===== config.mk =====
export PLATFORM = asap7
export DESIGN_NAME = fifo_rd_stream_flat
export DESIGN_NICKNAME = d
export VERILOG_FILES = /design/src/rtl/fifo_rd_stream_pkg.sv /design/src/rtl/fifo_rd_stream_if.sv /design/src/rtl/fifo_rd_stream_buf.sv /design/src/rtl/fifo_rd_stream.sv /design/src/flat_wrapper.sv
export SDC_FILE = /design/constraint.sdc
export NUM_CORES = 1
export LEC_CHECK = 0
export BUFFER_PORTS_ARGS = -buffer_cell BUFx2_ASAP7_75t_R
export CORE_ASPECT_RATIO = 0.6
export CORE_MARGIN = 1
export CORE_UTILIZATION = 55
export CORNER = TC
export DETAILED_ROUTE_END_ITERATION = 8
export HOLD_SLACK_MARGIN = 12.0
export PLACE_DENSITY_LB_ADDON = 0.05
export SYNTH_ARGS = -nofsm -noshare
export SYNTH_HDL_FRONTEND = slang
export SYNTH_SLANG_ARGS = --single-unit

===== constraint.sdc =====
# times in ps, capacitances in fF
create_clock -name clk -period 410 [get_ports clk]
set_input_delay 82 -clock clk [delete_from_list [all_inputs] [get_ports clk]]
set_output_delay 82 -clock clk [all_outputs]
set_load 2 [all_outputs]

===== src/rtl/fifo_rd_stream_pkg.sv =====
// fifo_rd_stream_pkg: shared types and constants for the FIFO read-side drain stage
package fifo_rd_stream_pkg;
    typedef enum logic [1:0] {IDLE, STREAM, FLUSH} rd_state_t;
    localparam int STATS_W = 32;
endpackage


===== src/rtl/fifo_rd_stream_if.sv =====
// fifo_rd_stream_if: FIFO read port plus downstream valid/ready stream
interface fifo_rd_stream_if #(parameter int DATA_WIDTH = 8);
    logic                  fifo_rd_en;
    logic                  fifo_empty;
    logic                  fifo_valid;
    logic [DATA_WIDTH-1:0] fifo_rd_data;
    logic                  valid;
    logic                  ready;
    logic [DATA_WIDTH-1:0] data;
    modport master (
        output fifo_rd_en, valid, data,
        input  fifo_empty, fifo_valid, fifo_rd_data, ready
    );
    modport slave (
        input  fifo_rd_en, valid, data,
        output fifo_empty, fifo_valid, fifo_rd_data, ready
    );
endinterface


===== src/rtl/fifo_rd_stream_buf.sv =====
// fifo_rd_stream_buf: circular output buffer with occupancy count and synchronous clear
module fifo_rd_stream_buf #(
    parameter  int DATA_WIDTH = 8,
    parameter  int BUF_DEPTH  = 4,
    localparam int PW         = $clog2(BUF_DEPTH),
    localparam int OW         = $clog2(BUF_DEPTH + 1)
) (
    input  logic                  clk,
    input  logic                  rst_n,
    input  logic                  clear,
    input  logic                  push,
    input  logic [DATA_WIDTH-1:0] wdata,
    input  logic                  pop,
    output logic [DATA_WIDTH-1:0] rdata,
    output logic [OW-1:0]         occ
);
    logic [DATA_WIDTH-1:0] mem [BUF_DEPTH];
    logic [PW-1:0]         wr_ptr;
    logic [PW-1:0]         rd_ptr;
    logic                  do_push;
    logic                  do_pop;
    // explicit wrap so non-power-of-2 depths work
    function automatic logic [PW-1:0] bump(input logic [PW-1:0] p);
        return (p == PW'(BUF_DEPTH - 1)) ? '0 : p + 1'b1;
    endfunction
    assign do_push = push && !clear;
    assign do_pop  = pop && !clear && occ != '0;
    assign rdata   = mem[rd_ptr];
    always_ff @(posedge clk) begin
        if (!rst_n || clear) begin
            wr_ptr <= '0;
            rd_ptr <= '0;
            occ    <= '0;
        end else begin
            if (do_push) wr_ptr <= bump(wr_ptr);
            if (do_pop) rd_ptr <= bump(rd_ptr);
            occ <= occ + OW'(do_push) - OW'(do_pop);
        end
    end
    always_ff @(posedge clk) begin
        if (!rst_n) begin
            for (int i = 0; i < BUF_DEPTH; i++) mem[i] <= '0;
        end else if (do_push) begin
            mem[wr_ptr] <= wdata;
        end
    end
    a_no_overflow: assert property (@(posedge clk) disable iff (!rst_n)
        !(do_push && occ == OW'(BUF_DEPTH)));
endmodule


===== src/rtl/fifo_rd_stream.sv =====
// fifo_rd_stream: drains a synchronous FIFO into a valid/ready stream with credit backpressure and flush.
// Define FIFO_RD_STREAM_STATS_EN to add beat and stall counters.
module fifo_rd_stream import fifo_rd_stream_pkg::*; #(
    parameter int DATA_WIDTH = 8,
    parameter int BUF_DEPTH  = 4
) (
    input  logic                 clk,
    input  logic                 rst_n,
    input  logic                 enable,
    input  logic                 flush,
    fifo_rd_stream_if.master     bus,
    output logic                 busy
`ifdef FIFO_RD_STREAM_STATS_EN
    ,
    output logic [STATS_W-1:0]   beat_cnt,
    output logic [STATS_W-1:0]   stall_cnt
`endif
);
    localparam int OW = $clog2(BUF_DEPTH + 1);
    rd_state_t     state;
    rd_state_t     state_nxt;
    logic          inflight;
    logic [OW-1:0] occ;
    logic          clear;
    logic          push;
    logic          pop;
    always_ff @(posedge clk) begin
        if (!rst_n) begin
            state    <= IDLE;
            inflight <= 1'b0;
        end else begin
            state    <= state_nxt;
            inflight <= bus.fifo_rd_en;
        end
    end
    always_comb begin
        state_nxt = state;
        case (state)
            IDLE:    state_nxt = (enable && !flush) ? STREAM : IDLE;
            STREAM:  state_nxt = flush ? FLUSH : (!enable && !inflight && occ == '0) ? IDLE : STREAM;
            FLUSH:   state_nxt = inflight ? FLUSH : IDLE;
            default: state_nxt = IDLE;
        endcase
    end
    // credit check ignores a same-cycle pop on purpose
    always_comb begin
        bus.fifo_rd_en = state == STREAM && enable && !bus.fifo_empty
                         && (32'(occ) + 32'(inflight) < 32'(BUF_DEPTH));
        busy           = state != IDLE;
        clear          = state == STREAM && flush;
        push           = bus.fifo_valid && inflight && state != FLUSH;
        pop            = occ != '0 && bus.ready;
        bus.valid      = occ != '0;
    end
    fifo_rd_stream_buf #(.DATA_WIDTH(DATA_WIDTH), .BUF_DEPTH(BUF_DEPTH)) stream_buf (
        .clk   (clk),
        .rst_n (rst_n),
        .clear (clear),
        .push  (push),
        .wdata (bus.fifo_rd_data),
        .pop   (pop),
        .rdata (bus.data),
        .occ   (occ)
    );
`ifdef FIFO_RD_STREAM_STATS_EN
    always_ff @(posedge clk) begin
        if (!rst_n) begin
            beat_cnt  <= '0;
            stall_cnt <= '0;
        end else begin
            beat_cnt <= beat_cnt + STATS_W'(pop);
            if (bus.valid && !bus.ready && stall_cnt != '1) stall_cnt <= stall_cnt + 1'b1;
        end
    end
`endif
endmodule

===== src/flat_wrapper.sv =====
// flat-port wrapper written by rule: the top's interface ports become plain ports
module fifo_rd_stream_flat import fifo_rd_stream_pkg::*;
#(
    parameter int DATA_WIDTH = 8,
    parameter int BUF_DEPTH  = 4
)
  (clk, rst_n, enable, flush, busy, bus_fifo_rd_en, bus_valid, bus_data, bus_fifo_empty, bus_fifo_valid, bus_fifo_rd_data, bus_ready);
  fifo_rd_stream_if #(.DATA_WIDTH(DATA_WIDTH)) bus_i ();
  input  logic clk;
  input  logic rst_n;
  input  logic enable;
  input  logic flush;
  output logic busy;
  output wire logic [$bits(bus_i.fifo_rd_en)-1:0] bus_fifo_rd_en;
  output wire logic [$bits(bus_i.valid)-1:0] bus_valid;
  output wire logic [$bits(bus_i.data)-1:0] bus_data;
  input wire logic [$bits(bus_i.fifo_empty)-1:0] bus_fifo_empty;
  input wire logic [$bits(bus_i.fifo_valid)-1:0] bus_fifo_valid;
  input wire logic [$bits(bus_i.fifo_rd_data)-1:0] bus_fifo_rd_data;
  input wire logic [$bits(bus_i.ready)-1:0] bus_ready;
  assign bus_fifo_rd_en = bus_i.fifo_rd_en;
  assign bus_valid = bus_i.valid;
  assign bus_data = bus_i.data;
  assign bus_i.fifo_empty = bus_fifo_empty;
  assign bus_i.fifo_valid = bus_fifo_valid;
  assign bus_i.fifo_rd_data = bus_fifo_rd_data;
  assign bus_i.ready = bus_ready;
  fifo_rd_stream #(.DATA_WIDTH(DATA_WIDTH), .BUF_DEPTH(BUF_DEPTH)) u_core (.clk(clk), .rst_n(rst_n), .enable(enable), .flush(flush), .bus(bus_i), .busy(busy));
endmodule

Word level (Yosys, flattened, before mapping)

Memories as Yosys holds them, arrays and structs flattened. A register that Yosys moved wholly into a read port is not among the register bits.
Index checks and enable logic that the tools add are counted.

Add/subtract/negate cells: 5
$lt $le $gt $ge: 1
Equality and inequality tests: 5
Mux-type cells: 16
Reduce and logical (&&, ||, !) cells: 25

Operators by type and width:

| operator              | number |
|---|---|
| $lt A32 B3 Y1 const B | 1 |
| $mux W2               | 7 |
| $logic_and A1 B1 Y1   | 13 |
| $mux W8               | 1 |
| $reduce_or A8 Y1      | 1 |
| $mux W1               | 7 |
| $eq A2 B2 Y1 const B  | 3 |
| $logic_not A1 Y1      | 6 |
| $pmux W2 S3           | 1 |
| $add A2 B1 Y2 const B | 2 |
| $add A3 B1 Y4         | 1 |
| $add A3 B1 Y3         | 1 |
| $logic_not A3 Y1      | 1 |
| $reduce_bool A3 Y1    | 1 |
| $sub A3 B1 Y3         | 1 |
| $eq A2 B1 Y1 const B  | 1 |
| $logic_not A2 Y1      | 1 |
| $ne A2 B2 Y1 const B  | 1 |
| $reduce_bool A2 Y1    | 1 |
| $logic_or A1 B1 Y1    | 1 |

Register bits: 10
Bits in writable memories: 32
Output and inout port bits: 11
Memories: 1

Memories:

| memory                | depth | bits a word | rd ports | clocked after Yosys merged registers in | write ports | line                     | RTL |
|---|---|---|---|---|---|---|---|
| u_core.stream_buf.mem | 4     | 8           | 1        | 1                                       | 4           | fifo_rd_stream_buf.sv:17 | `logic [DATA_WIDTH-1:0] mem [BUF_DEPTH];` |

Longest topological paths before layout

Depth after elaboration: 9
Depth in mapped cells: 8
Mapped depth without buffers: 8

Cells and area by module

From an unflattened synthesis, not the netlist that was laid out.

Cell total of the unflattened synthesis: 261
Area total of the unflattened synthesis: 31.872 sq um

By module, submodules not included:

| module             | instances | cells an instance | area each (sq um) | seq. area each (sq um) |
|---|---|---|---|---|
| fifo_rd_stream_buf | 1         | 238               | 29.320            | 11.956 |
| fifo_rd_stream     | 1         | 23                | 2.552             | 0.875 |

Worst setup path after synthesis

OpenSTA, ideal clock, no wires.

Path type: register -> register
Start: register u_core.stream_buf.occ[1]
End: register u_core.stream_buf.occ[2]
Library setup time: 20.3 ps
Arrival: 301.1 ps
Path slack: 88.6 ps
Stages on the path, launching flop included: 9
Path buffers: 0
Path through: DFFHQNx1 NAND3x1 NAND2x1 XNOR2x2 AND3x1 FAx1 XNOR2x2 XNOR2x2 AND3x1

Word-level cells in the longest chain between the ends: 5

RTL lines:

| item                     | line                     | RTL |
|---|---|---|
| start: declaration       | fifo_rd_stream_buf.sv:15 | `output logic [OW-1:0] occ` |
| start signal: assignment | fifo_rd_stream_buf.sv:37 | `occ <= occ + OW'(do_push) - OW'(do_pop);` |
| $reduce_bool A3 Y1 *     | -                        |  |
| via bus_valid            | flat_wrapper.sv:15       | `output wire logic [$bits(bus_i.valid)-1:0] bus_valid;` |
| $logic_and A1 B1 Y1      | fifo_rd_stream.sv:52     | `pop = occ != '0 && bus.ready;` |
| $logic_and A1 B1 Y1      | fifo_rd_stream_buf.sv:27 | `assign do_pop = pop && !clear && occ != '0;` |
| $logic_and A1 B1 Y1 *    | fifo_rd_stream_buf.sv:27 |  |
| $sub A3 B1 Y3 *          | fifo_rd_stream_buf.sv:37 |  |

The timed path passes the listed nets; every way through them passes the cells marked *.
A chain may end at the register's enable or synchronous reset.

==> results.md <==
- Most frequent cells in the layout: DFFHQNx1, INVx1, AO21x1, AND3x1, BUFx2
- Initial Util: 0.5709
- Tcrit/Tclk final: 0.9239
- Xor/xnor cell area share of the yosys netlist: 0.02563
- Vias/cell: 6.668
- Core area: 54.81 um^2
- HP Class: in2reg
- Max-Cap Viols: 0
- Most common cell after layout, fill and taps aside: DFFHQNx1
- Vias in the first global route: 1991
- Post-DP HPWL: 374.7 um
- Final ANT Viol Nets: 0
- Area occupied by multi-input gates: 15.34 um^2
- Syn avg cell area: 0.1203 um^2
- CTS H-tree lvls: 2
- Critical Path RT: 328 ps
- Post-synthesis adder-cell area fraction: 0.006524
- Post-CTS sizing: 0
- F_max: 2640 MHz
- RePlAce Congestion: 0.5325
- Num CTS Buffers: 5
- Total GRT Usage: 0.07837
- Mapped cell area: 31.29 um^2
- Syn. warnings: 1
- # fillers: 297
- Power Total: 305.8 uW
- Worst clock skew: 4.629 ps
- Post-route setup slack: 31.22 ps
- Nets: 298
- CTS sink cnt: 44
- Pwr dens: 8892 nW/um^2
- Routed WL per cell: 1.686 um
- Initial DRC Count: 32
- Area growth, synth to finish: 9.924%
- Clock Path Buffers: 2
- Worst Setup Start Kind: flop
- Synth cell types: 28
- Die H: 7.842 um
- Syn Inst Count: 260
- Top Ports: 26
- Max IR drop VDD: 3.551 mV
- ANT cells: 0
- Slew @ Worst Pin: 104.3 ps
- Unrepaired setup endpoints after global routing: false
- Post-Place Cells: 317
- Leakage Power: 34.29 nW
- Congestion Overflow GR: 0
- Fin. max-slew vios: 0
- Sequential share of the synthesized area: 0.4101
- Placed cell area: 33.40 um^2
- Largest family of logic cells by synthesized area: simple AND/OR/NAND/NOR gates
- CTS Root Cell: BUFx2
- Synth top area share: 0.4101
- Compound-Gate Fraction of Synth Area: 0.1920
- Post-synthesis register bit count: 44
- Minimum clock period: 378.8 ps
- Final Cell Area: 34.39 um^2
- Final hold violation count: 0
- CTS tree: built
- CP Class: reg2out
- Slowest cell on crit path: DFFHQNx1
- Share of layout cells above drive strength 1: 0.2792
- Final hold slack: 44.68 ps
- Hold_buf cts: 0
- Max Fanout on Critical Path: 9
- # DRC: 0
- Pre-antenna DRT Iters: 3
- First-pass GRT wire length: 912 um
- Aggregate routed wire length: 548 um
- Finished Layout Cells: 325
- Core Util, Final: 0.6276
- Post-CTS setup buffer count: 0
- Die Wd: 11.74 um
- Status: complete, no violations
- Synth area leaders: DFFHQNx1, AO21x1, AND3x1
- Final setup violating endpoints: 0
- Worst relative slew slack: 0.6741
- Port-buffer cells: 25
- Synthesized Nets: 276
- Worst setup EP type: output pin
- Total number of vias: 2167
- Largest net degree at the start of global routing: 33
- Die area: 92.04 um^2
- CP cell instances: INVx1, OA211x2, AO21x1, BUFx2
- Synth area leader: DFFHQNx1
- Clock transition at the registers of the reported paths: 41 ps
- CP arrival: 297 ps
- Slowest stage delay, CP: 91 ps
- Reg-to-reg startpoint: u_core.stream_buf.occ[1]
- Worst Hold Launch: bus_fifo_rd_data[2]
- Post-synthesis simple-gate area fraction: 0.2661
- Sum Neg Setup Slack: 0 ps
- FF+latch area: 12.83 um^2
- Clk Latency, worst-skew pair: 54 ps
- Rows: 21
- Pre-CTS setup slack: 80.25 ps
-- where the power goes --
group / switching [mW] / total (mW) / internal [mW]
clock network: 0.0411 / 0.0844 / 0.0433
logic: 0.0343 / 0.0717 / 0.0374
registers: 0.0106 / 0.150 / 0.139
-- cells by family (layout without fill, tap and decap cells) --
kind of cell,Yosys count,after routing
AND/OR/NAND/NOR,91,91
flip-flops,44,44
adder cells (fa/ha/maj),1,1
AO/OA/AOI/OAI,62,62
buffers and inverters,57,80
XOR/XNOR,5,5
-- final timing paths --
kind | end | depth (start not counted) | slack (ps)
hold reg to reg | u_core.stream_buf.rd_ptr[0] | 2 | 66
setup / recovery | bus_data[3] | 4 | 31
hold / removal | u_core.stream_buf.mem[2][2] | 2 | 45
setup reg to reg | u_core.stream_buf.occ[2] | 8 | 82
-- critical path, delay by kind of cell, from the launching register on --
kind / cells / cell delay [ps]
buffers and inverters: 2 / 70
AO/OA/AOI/OAI: 2 / 77
flip-flops: 1 / 91
-- synth_stat cells (all sizes together) --
master / instances
OR3: 4
DFFHQN: 44
INV: 45
AND3: 37
NAND2: 11
NOR2: 18
AO211: 1
BUF: 12
NAND3: 1
XNOR2: 4
AND2: 13
OR5: 3
AND4: 3
FA: 1
XOR2: 1
OA21: 10
AO21: 41
OA211: 9
OR2: 1
OAI21: 1
-- registers in the layout (all words and copies together) (netlist names), named ones only --
name                      cells
u_core.stream_buf.mem        32
u_core.state                  2
u_core.stream_buf.occ         3
u_core.stream_buf.rd_ptr      2
u_core.inflight               1
u_core.stream_buf.wr_ptr      2
-- routing by layer --
| layer | GRT usage | up-vias | part of all wire | routed length (um) |
|---|---|---|---|---|
| M7 | 0 | - | 0 | 0 |
| M6 | 0 | 0 | 0 | 0 |
| M5 | 0.01962 | 0 | 0.027 | 15 |
| M4 | 0.02671 | 21 | 0.084 | 46 |
| M3 | 0.1370 | 100 | 0.41 | 225 |
| M2 | 0.2026 | 1153 | 0.47 | 259 |
| M1 | - | 893 | - | - |
-- area by class of cell --
type,count,area share
multi-input cells,159,0.4460
repair buffers,27,0.05808
flip-flops and latches,44,0.3730
well taps,42,0.03561
clock buffers,8,0.02883
inverters,45,0.05850
Note: power is estimated with default switching activity, not from simulation.
